## config.mk

```make
export PLATFORM = ihp-sg13g2
export DESIGN_NAME = uart_cmd_parser
export DESIGN_NICKNAME = d
export VERILOG_FILES = /design/src/rtl/uart_cmd_parser.sv
export SDC_FILE = /design/constraint.sdc
export NUM_CORES = 1
export LEC_CHECK = 0
export BUFFER_PORTS_ARGS = -buffer_cell sg13g2_buf_4
export CAP_MARGIN = 20
export CORE_MARGIN = 35
export CORE_UTILIZATION = 38
export DETAILED_ROUTE_END_ITERATION = 8
export PLACE_DENSITY = 0.57
export SLEW_MARGIN = 25
export SYNTH_ARGS = -nofsm -noshare
export SYNTH_HDL_FRONTEND = slang
export SYNTH_SLANG_ARGS = --single-unit
```

## constraint.sdc

```tcl
create_clock -name clk_in -period 1.4 [get_ports clk_in]
set_input_delay 0.21 -clock clk_in [delete_from_list [all_inputs] [get_ports clk_in]]
set_output_delay 0.21 -clock clk_in [all_outputs]
set_load 0.02 [all_outputs]
```

## src/rtl/uart_cmd_parser.sv

```systemverilog
// Byte-stream command decoder: parses cmd/count_lo/count_hi headers, assembles
// little-endian payload words into BRAM write strobes, or requests a data readback.
module uart_cmd_parser #(
  parameter int unsigned DATA_SIZE      = 64,
  parameter int unsigned DATA_ADDRS     = 2,
  parameter int unsigned OP_SIZE        = 8,
  parameter int unsigned OP_ADDRS       = 12,
  parameter int unsigned WEIGHT_SIZE    = 96,
  parameter int unsigned WEIGHT_ADDRS   = 2,
  parameter int unsigned TIMEOUT_CYCLES = 50000
) (
  input  logic                            clk_in,
  input  logic                            rst_in,
  input  logic [7:0]                      rx_byte_in,
  input  logic                            rx_valid_in,
  input  logic                            rd_done_in,
  output logic                            data_we_out,
  output logic [$clog2(DATA_ADDRS)-1:0]   data_addr_out,
  output logic [DATA_SIZE-1:0]            data_wdata_out,
  output logic                            op_we_out,
  output logic [$clog2(OP_ADDRS)-1:0]     op_addr_out,
  output logic [OP_SIZE-1:0]              op_wdata_out,
  output logic                            wt_we_out,
  output logic [$clog2(WEIGHT_ADDRS)-1:0] wt_addr_out,
  output logic [WEIGHT_SIZE-1:0]          wt_wdata_out,
  output logic                            rd_start_out,
  output logic [15:0]                     rd_count_out,
  output logic                            busy_out,
  output logic                            err_out
);

  localparam int unsigned DATA_AW   = $clog2(DATA_ADDRS);
  localparam int unsigned OP_AW     = $clog2(OP_ADDRS);
  localparam int unsigned WT_AW     = $clog2(WEIGHT_ADDRS);
  localparam int unsigned MAX_AW_DO = (DATA_AW > OP_AW) ? DATA_AW : OP_AW;
  localparam int unsigned MAX_AW    = (MAX_AW_DO > WT_AW) ? MAX_AW_DO : WT_AW;
  localparam int unsigned MAX_SZ_DO = (DATA_SIZE > OP_SIZE) ? DATA_SIZE : OP_SIZE;
  localparam int unsigned MAX_SIZE  = (MAX_SZ_DO > WEIGHT_SIZE) ? MAX_SZ_DO : WEIGHT_SIZE;
  localparam int unsigned MAX_BYTES = MAX_SIZE / 8;
  localparam int unsigned BCNT_W    = $clog2(MAX_BYTES + 1);
  localparam int unsigned TMO_W     = $clog2(TIMEOUT_CYCLES + 1);

  localparam logic [7:0] CMD_WR_DATA = 8'h00;
  localparam logic [7:0] CMD_WR_WT   = 8'h01;
  localparam logic [7:0] CMD_WR_OP   = 8'h02;
  localparam logic [7:0] CMD_RD_DATA = 8'h04;

  typedef enum logic [2:0] {
    S_IDLE,
    S_HDR1,
    S_HDR2,
    S_PAYLOAD,
    S_RD_WAIT
  } state_t;

  state_t              r_state;
  state_t              w_next_state;
  logic [7:0]          r_cmd;
  logic [15:0]         r_count;
  logic [15:0]         r_word_cnt;
  logic [BCNT_W-1:0]   r_byte_cnt;
  logic [MAX_AW-1:0]   r_addr;
  logic [MAX_SIZE-1:0] r_buf;
  logic [TMO_W-1:0]    r_tmo;

  logic [MAX_SIZE-1:0] w_word;
  logic [BCNT_W-1:0]   w_bpw_m1;
  logic [MAX_AW-1:0]   w_depth_m1;
  logic                w_timed;
  logic                w_tmo_expire;
  logic                w_err;
  logic                w_word_done;
  logic                w_rd_start;

  assign w_timed      = (r_state == S_HDR1) || (r_state == S_HDR2) || (r_state == S_PAYLOAD);
  assign w_tmo_expire = (r_tmo == TMO_W'(TIMEOUT_CYCLES - 1));

  // Word geometry of the BRAM selected by the latched command
  always_comb begin
    w_bpw_m1   = BCNT_W'(OP_SIZE / 8 - 1);
    w_depth_m1 = MAX_AW'(OP_ADDRS - 1);
    case (r_cmd)
      CMD_WR_DATA: begin
        w_bpw_m1   = BCNT_W'(DATA_SIZE / 8 - 1);
        w_depth_m1 = MAX_AW'(DATA_ADDRS - 1);
      end
      CMD_WR_WT: begin
        w_bpw_m1   = BCNT_W'(WEIGHT_SIZE / 8 - 1);
        w_depth_m1 = MAX_AW'(WEIGHT_ADDRS - 1);
      end
      default: ;
    endcase
  end

  // Current word with the incoming byte merged at its little-endian position
  always_comb begin
    w_word = r_buf;
    for (int i = 0; i < int'(MAX_BYTES); i++) begin
      if (BCNT_W'(i) == r_byte_cnt) w_word[8*i +: 8] = rx_byte_in;
    end
  end

  always_ff @(posedge clk_in or negedge rst_in) begin
    if (!rst_in) r_state <= S_IDLE;
    else         r_state <= w_next_state;
  end

  always_comb begin
    w_next_state = r_state;
    w_err        = 1'b0;
    w_word_done  = 1'b0;
    w_rd_start   = 1'b0;
    case (r_state)
      S_IDLE: begin
        if (rx_valid_in) w_next_state = S_HDR1;
      end
      S_HDR1: begin
        if (rx_valid_in) begin
          w_next_state = S_HDR2;
        end else if (w_tmo_expire) begin
          w_err        = 1'b1;
          w_next_state = S_IDLE;
        end
      end
      S_HDR2: begin
        if (rx_valid_in) begin
          case (r_cmd)
            CMD_WR_DATA, CMD_WR_WT, CMD_WR_OP: w_next_state = S_PAYLOAD;
            CMD_RD_DATA: begin
              w_rd_start   = 1'b1;
              w_next_state = S_RD_WAIT;
            end
            default: begin
              w_err        = 1'b1;
              w_next_state = S_IDLE;
            end
          endcase
        end else if (w_tmo_expire) begin
          w_err        = 1'b1;
          w_next_state = S_IDLE;
        end
      end
      S_PAYLOAD: begin
        if (rx_valid_in) begin
          if (r_byte_cnt == w_bpw_m1) begin
            w_word_done = 1'b1;
            if (r_word_cnt == r_count) w_next_state = S_IDLE;
          end
        end else if (w_tmo_expire) begin
          w_err        = 1'b1;
          w_next_state = S_IDLE;
        end
      end
      S_RD_WAIT: begin
        if (rd_done_in) w_next_state = S_IDLE;
      end
      default: w_next_state = S_IDLE;
    endcase
  end

  // Header latching, payload assembly, write/readback strobes
  always_ff @(posedge clk_in or negedge rst_in) begin
    if (!rst_in) begin
      r_cmd          <= '0;
      r_count        <= '0;
      r_word_cnt     <= '0;
      r_byte_cnt     <= '0;
      r_addr         <= '0;
      r_buf          <= '0;
      r_tmo          <= '0;
      data_we_out    <= 1'b0;
      data_addr_out  <= '0;
      data_wdata_out <= '0;
      op_we_out      <= 1'b0;
      op_addr_out    <= '0;
      op_wdata_out   <= '0;
      wt_we_out      <= 1'b0;
      wt_addr_out    <= '0;
      wt_wdata_out   <= '0;
      rd_start_out   <= 1'b0;
      rd_count_out   <= '0;
      busy_out       <= 1'b0;
      err_out        <= 1'b0;
    end else begin
      data_we_out  <= 1'b0;
      op_we_out    <= 1'b0;
      wt_we_out    <= 1'b0;
      rd_start_out <= w_rd_start;
      err_out      <= w_err;
      busy_out     <= (w_next_state != S_IDLE);

      if (rx_valid_in || !w_timed) r_tmo <= '0;
      else                         r_tmo <= r_tmo + TMO_W'(1);

      case (r_state)
        S_IDLE: if (rx_valid_in) r_cmd <= rx_byte_in;
        S_HDR1: if (rx_valid_in) r_count[7:0] <= rx_byte_in;
        S_HDR2: begin
          if (rx_valid_in) begin
            r_count[15:8] <= rx_byte_in;
            r_word_cnt    <= '0;
            r_byte_cnt    <= '0;
            r_addr        <= '0;
            if (w_rd_start) rd_count_out <= {rx_byte_in, r_count[7:0]};
          end
        end
        S_PAYLOAD: begin
          if (rx_valid_in) begin
            r_buf <= w_word;
            if (w_word_done) begin
              r_byte_cnt <= '0;
              r_word_cnt <= r_word_cnt + 16'd1;
              r_addr     <= (r_addr == w_depth_m1) ? '0 : r_addr + MAX_AW'(1);
              case (r_cmd)
                CMD_WR_DATA: begin
                  data_we_out    <= 1'b1;
                  data_addr_out  <= DATA_AW'(r_addr);
                  data_wdata_out <= w_word[DATA_SIZE-1:0];
                end
                CMD_WR_WT: begin
                  wt_we_out    <= 1'b1;
                  wt_addr_out  <= WT_AW'(r_addr);
                  wt_wdata_out <= w_word[WEIGHT_SIZE-1:0];
                end
                default: begin
                  op_we_out    <= 1'b1;
                  op_addr_out  <= OP_AW'(r_addr);
                  op_wdata_out <= w_word[OP_SIZE-1:0];
                end
              endcase
            end else begin
              r_byte_cnt <= r_byte_cnt + BCNT_W'(1);
            end
          end
        end
        S_RD_WAIT: if (rd_done_in) rd_count_out <= '0;
        default: ;
      endcase
    end
  end

endmodule

```

==> results of run 1 <==
## synth_stat cells (7+ instances only)
cell type  count
mux2_1       325
nor4_1         8
buf_8         18
and2_1        10
o21ai_1       46
xnor2_1        8
a22oi_1       29
nor3_1         7
a21oi_1       53
nor2_1        69
buf_4         17
inv_1         38
buf_2         24
buf_1         51
xor2_1        24
nand2_1       57
dfrbpq_1     359
nand4_1       10
nand3_1       22
nor2b_1       32
## state kept, by name, summed over array words and instances (netlist names)
name,count
rd_start_out,1
r_byte_cnt,4
r_word_cnt,16
r_cmd,8
data_we_out,1
rd_count_out,16
r_addr,4
err_out,1
op_we_out,1
data_addr_out,1
r_count,16
r_state,3
wt_we_out,1
wt_wdata_out,96
op_addr_out,4
r_tmo,16
op_wdata_out,8
busy_out,1
wt_addr_out,1
data_wdata_out,64
r_buf,96
## layer usage
layer	share of wire [%]	wire length (um)	GRT usage (%)
Metal4	0.62	384	0
Metal3	48	29880	11.62
Metal2	51	31350	14.75
Metal5	0	0	0
## path summary, 6_finish.rpt
check                      depth (start not counted)  slack (ns)          endpoint        startpoint
setup / recovery                                   8        0.06  wt_wdata_out[45]        r_state[2]
min in group asynchronous                          1        0.13   rd_count_out[9]            rst_in
hold reg to reg                                    2        0.29  wt_wdata_out[95]  wt_wdata_out[95]
max in group asynchronous                          4        0.72  rd_count_out[11]            rst_in
hold / removal                                     2        0.09         r_buf[45]     rx_byte_in[5]
setup reg to reg                                   8        0.06  wt_wdata_out[45]        r_state[2]
## power by group
part,switching (W),total (W),internal [W]
combinational,0.00161,0.00317,0.00156
clock,0.00298,0.00841,0.00543
sequential,0.000500,0.0159,0.0154
total,0.00509,0.0275,0.0224
## cell type report
class / count / share of cell area (%)
Sequential cell: 359 / 48.57
Multi-Input combinational cell: 754 / 27.76
Timing Repair Buffer: 482 / 16.49
Clock buffer: 57 / 6.596
Inverter: 38 / 0.5709
Clock inverter: 1 / 0.01502
## cell families after synthesis
family | Yosys count | share of synthesized area [%]
and+or+nand+nor | 255 | 7.658
xor gates and xnor gates | 32 | 1.594
AOI/OAI and AO/OA | 142 | 4.821
buffers and inverters | 150 | 5.342
DFF | 359 | 60.35
muxes | 325 | 20.23
## per-stage QoR
step | total power (W) | instances | setup TNS (ns) | hold slack [ns]
6_report | 0.02747 | 1691 | 0 | 0.09003
3_5_place_dp | 0.01916 | 1622 | -1.280 | 0.2789
5_1_grt | 0.02834 | 1691 | -0.2939 | 0.05086
2_1_floorplan | 0.01787 | 1263 | 0 | 0.2833
3_3_place_gp | 0.01914 | 1622 | -1.107 | 0.2759
4_1_cts | 0.02758 | 1680 | 0 | 0.05806
## what timing repair did
item                       CTS  global route
resized for setup            1            39
hold buffers                 0             0
setup buffers                0            11
setup endpoints to repair    1           147
pin swaps                    1            13
==> reports/metrics.csv, run 1 <==
metric,value,unit
Post-Syn Nets,1275,
sequential cell area,0.01760,mm^2
die area,0.1204,mm^2
first-pass GRT wire length,90220,um
fraction of layout cells with a size suffix above 1,23.89,%
maxcap violations,0,
worst setup margin,0.06101,ns
I/O Buffers,207,
Max stage delay on crit path,0.19,ns
synthesis-stage register bit count,359,
"Slew Viols, Final",0,
clock-pin slew on the worst setup and hold paths,0.03,ns
Multi-input gate area,0.01006,mm^2
first drt pass iteration count,4,
Worst VDD drop,0.02357,V
Final Setup Violations,0,
Leak,2746,nW
Synth Instances,1263,
total gr overflow,0,
fin crit share,95.64,%
synth unique cells,35,
Root Driver,buf_8,
pwr dens,758.1,mW/mm^2
tap cells,0,
GP Congestion,0.5408,
Worst Setup End Kind,register,
Starting Density,38.73,%
filler cell count,4074,
clock sink count,359,
# DRC,0,
design area,0.03623,mm^2
final hold vios,0,
crit-path leading delay family,simple AND/OR/NAND/NOR gates,
CP Data Arrival Time,1.55,ns
# diodes,0,
placed instance area,0.03345,mm^2
Core Area,0.07525,mm^2
pins over their fanout limit,0,
"Seq/Total Area, Yosys",60.35,%
initial DRC count,481,
Setup WS pre-CTS,-0.07137,ns
final WL,61620,um
dominant cell type by area after synthesis,dfrbpq_1,
RSZ-0062 raised after global routing,true,
# rows,72,
Final Util,48.15,%
Startpoint Class,register,
worst-path cell chain,nand3b_1 > nor2_2 > and2_2 > nand3_1 > buf_4 > buf_16 > buf_8 > mux2_1,
pin count of the biggest net entering global routing,9,
data required time of the worst path,1.61,ns
Critical Path Slowest Stage Cell,dfrbpq_2,
Worst Skew,0.01614,ns
initial antenna violation count,0,
area grow syn2layout,24.32,%
vias in the first global route,11450,
kind of critical path,reg2reg,
antenna violation net count after detailed routing,0,
H-tree levels,3,
dpl hpwl,48270,um
"most common cell after layout, fill and taps aside",dfrbpq_1,
Mapped Area,0.02914,mm^2
HP Class,in2reg,
Synth top area share,60.35,%
die width,346.9,um
worst skew pair latency,0.34,ns
Final nets,1701,
run status,"finished, final reports clean",
Vias,10450,
most frequent cells in the layout,"dfrbpq_1, mux2_1, buf_4",
fmax,746.8,MHz
synth warn,1,
IO Count,208,
post-DR wirelength/cell,36.44,um
Vias/cell,6.178,
Tot GR Track Use,6.527,%
Num CTS Buffers,54,
min cycle time layout,1.339,ns
Slew Limit Headroom,88.89,%
CTS tree,built,
CP Max Fanout,6,
"top cells by area, synth","dfrbpq_1, mux2_1, nor2_1, a21oi_1, buf_8",
die height,346.9,um
maximum number of buffers from clock root to sink,3,
Synth Area per Inst,23.07,um^2
Slew @ Worst Pin,0.2785,ns
CP Buf/Inv Count,3,
predominant post-synthesis flop cell,dfrbpq_1,
Note: power is estimated with default switching activity, not from simulation.
==> run 2: changes to the inputs <==
- CTS_BUF_LIST: default -> sg13g2_buf_16
==> reports/metrics.csv, run 2 (synthesis results as in run 1) <==
metric,value,unit,change
"Slew Viols, Final",0,,unchanged
# diodes,0,,unchanged
vias in the first global route,11450,,-0.0087%
worst reg2reg path startpoint,r_state[2],,
# hold bufs at CTS,0,,unchanged
total gr overflow,0,,unchanged
Design Power,0.02802,W,+2.0%
first-pass GRT wire length,90190,um,about the same
Num CTS Buffers,54,,unchanged
maxcap violations,0,,unchanged
dpl hpwl,48270,um,unchanged
kind of critical path,reg2reg,,
Root Driver,buf_16,,
maximum number of buffers from clock root to sink,3,,unchanged
switching part of the total,18.36,%,-0.17 points
initial DRC count,436,,-9.4%
first drt pass iteration count,4,,unchanged
Slew @ Worst Pin,0.2706,ns,-0.007897 ns
Worst Setup End Kind,register,,
Vias,10410,,-0.38%
# DRC,0,,unchanged
die height,346.9,um,unchanged
r2r setup slk,0.05,ns,about the same
filler cell count,4066,,-0.20%
Final Setup Violations,0,,unchanged
RSZ-0062 raised after global routing,true,,
CP Max Fanout,6,,unchanged
fmax,739.3,MHz,-1.0%
worst skew pair latency,0.28,ns,-0.06 ns
die area,0.1204,mm^2,unchanged
pins over their fanout limit,0,,unchanged
Starting Density,38.73,%,unchanged
r2r endpoint,wt_wdata_out[8],,
Cell Int Power,0.02287,W,+2.2%
antenna violation net count after detailed routing,0,,unchanged
"most common cell after layout, fill and taps aside",dfrbpq_1,,
tap cells,0,,unchanged
worst hold slack,0.1578,ns,+0.06773 ns
I/O Buffers,207,,unchanged
most frequent cells in the layout,"dfrbpq_1, mux2_1, buf_4",,
Final Util,48.24,%,+0.096 points
Vias/cell,6.158,,-0.32%
fin crit share,96.61,%,+0.97 points
pwr dens,771.9,mW/mm^2,+1.8%
post-DR wirelength/cell,36.41,um,about the same
run status,"finished, final reports clean",,
# rows,72,,unchanged
pin count of the biggest net entering global routing,9,,unchanged
initial antenna violation count,0,,unchanged
design area,0.03630,mm^2,+0.20%
CP Data Arrival Time,1.51,ns,-0.04 ns
register share of total power,56.7,%,-1.2 points
final hold vios,0,,unchanged
H-tree levels,3,,unchanged
CP Launch Point,r_state[2],,
clock network fraction of total power,32.0,%,+1.4 points
Switch Pwr,0.005145,W,+1.1%
die width,346.9,um,unchanged
data required time of the worst path,1.56,ns,-0.05 ns
Worst Skew,0.004893,ns,-0.01125 ns
CTS tree,built,,
clock-pin slew on the worst setup and hold paths,0.03,ns,about the same
GP Congestion,0.5408,,unchanged
Final nets,1700,,-0.059%
Leak,2744,nW,about the same
Slew Limit Headroom,89.21,%,+0.31 points
fraction of layout cells with a size suffix above 1,23.73,%,-0.16 points
IO Count,208,,unchanged
Reg2Reg Depth,8,,unchanged
final WL,61530,um,-0.14%
min cycle time layout,1.353,ns,+0.01355 ns
Worst VDD drop,0.02603,V,+10%
power share of the combinational group,11.3,%,-0.2 points
area grow syn2layout,24.57,%,
Core Area,0.07525,mm^2,unchanged
placed instance area,0.03345,mm^2,unchanged
HP Class,in2reg,,
biggest regs,"r_buf (96), wt_wdata_out (96), data_wdata_out (64)",,
clock sink count,359,,unchanged
CP Capture Point,wt_wdata_out[8],,
Startpoint Class,register,,
Tot GR Track Use,6.527,%,unchanged
-- run 2: cell types whose count changed in the layout (fill, tap and decap cells not counted) --
cell and delta:
buf_1 +1, buf_16 +7, buf_2 +2, buf_4 +1, buf_8 -12, dfrbpq_1 +1
dfrbpq_2 -1
-- run 2: per-layer routing --
metal | routed length (um) | part of all wire, % | track usage, %
Metal5 | 0 | 0 | 0
Metal3 | 29920 | 49 | 11.66
Metal4 | 525 | 0.85 | 0
Metal2 | 31090 | 51 | 14.69
-- run 2: power by group through the flow --
stage | logic, W | registers (W) | clock network [W]
5_1_grt | 0.00349 | 0.0160 | 0.00944
3_5_place_dp | 0.00317 | 0.0160 | 0
4_1_cts | 0.00318 | 0.0159 | 0.00907
2_1_floorplan | 0.00193 | 0.0159 | 0
6_report | 0.00317 | 0.0159 | 0.00896
3_3_place_gp | 0.00315 | 0.0160 | 0
-- run 2: layout make-up --
type | count | area [um^2] | area share, %
sequential | 359 | 17590 | 48.47
inverter | 38 | 206.8 | 0.5698
clock buffer | 57 | 2586 | 7.122
multi-input combinational | 754 | 10060 | 27.70
timing repair buffer | 481 | 5853 | 16.12
clock inverter | 1 | 5.443 | 0.01499
-- run 2: timing repair --
action                                  in CTS  in global routing
endpoints found under the setup margin       1                129
cloned                                       0                  0
resized for setup                            1                 25
pin swaps                                    1                 15
setup buffers                                0                 10
-- run 2: worst min path at each step --
| stage | start | end | slack, ns | depth (start not counted) |
|---|---|---|---|---|
| after floorplan | r_tmo[0] | r_tmo[0] | 0.28 | 1 |
| after global placement | wt_wdata_out[94] | wt_wdata_out[94] | 0.28 | 2 |
| after detailed placement | wt_wdata_out[94] | wt_wdata_out[94] | 0.28 | 2 |
| after CTS | rx_byte_in[5] | r_buf[45] | 0.11 | 2 |
| after global routing | rx_byte_in[5] | r_buf[45] | 0.13 | 2 |
| final | rx_byte_in[5] | r_buf[45] | 0.16 | 2 |
-- run 2: per-stage QoR --
step	setup TNS, ns	std cells	worst slack (ns)
floorplan	0	1263	0.04516
global placement	-1.107	1622	-0.04454
detailed placement	-1.280	1622	-0.07137
CTS	0	1680	0.005504
global route	-0.08885	1690	-0.01903
finish	0	1690	0.04746
-- run 2: worst max-delay path, stage by stage, from the launching register on --
cell and delay, ns:
dfrbpq_2 0.19, nand3b_1 0.15, nor2_2 0.15, and2_2 0.14, nand3_1 0.15, buf_4 0.14
buf_16 0.09, buf_2 0.10, mux2_1 0.13
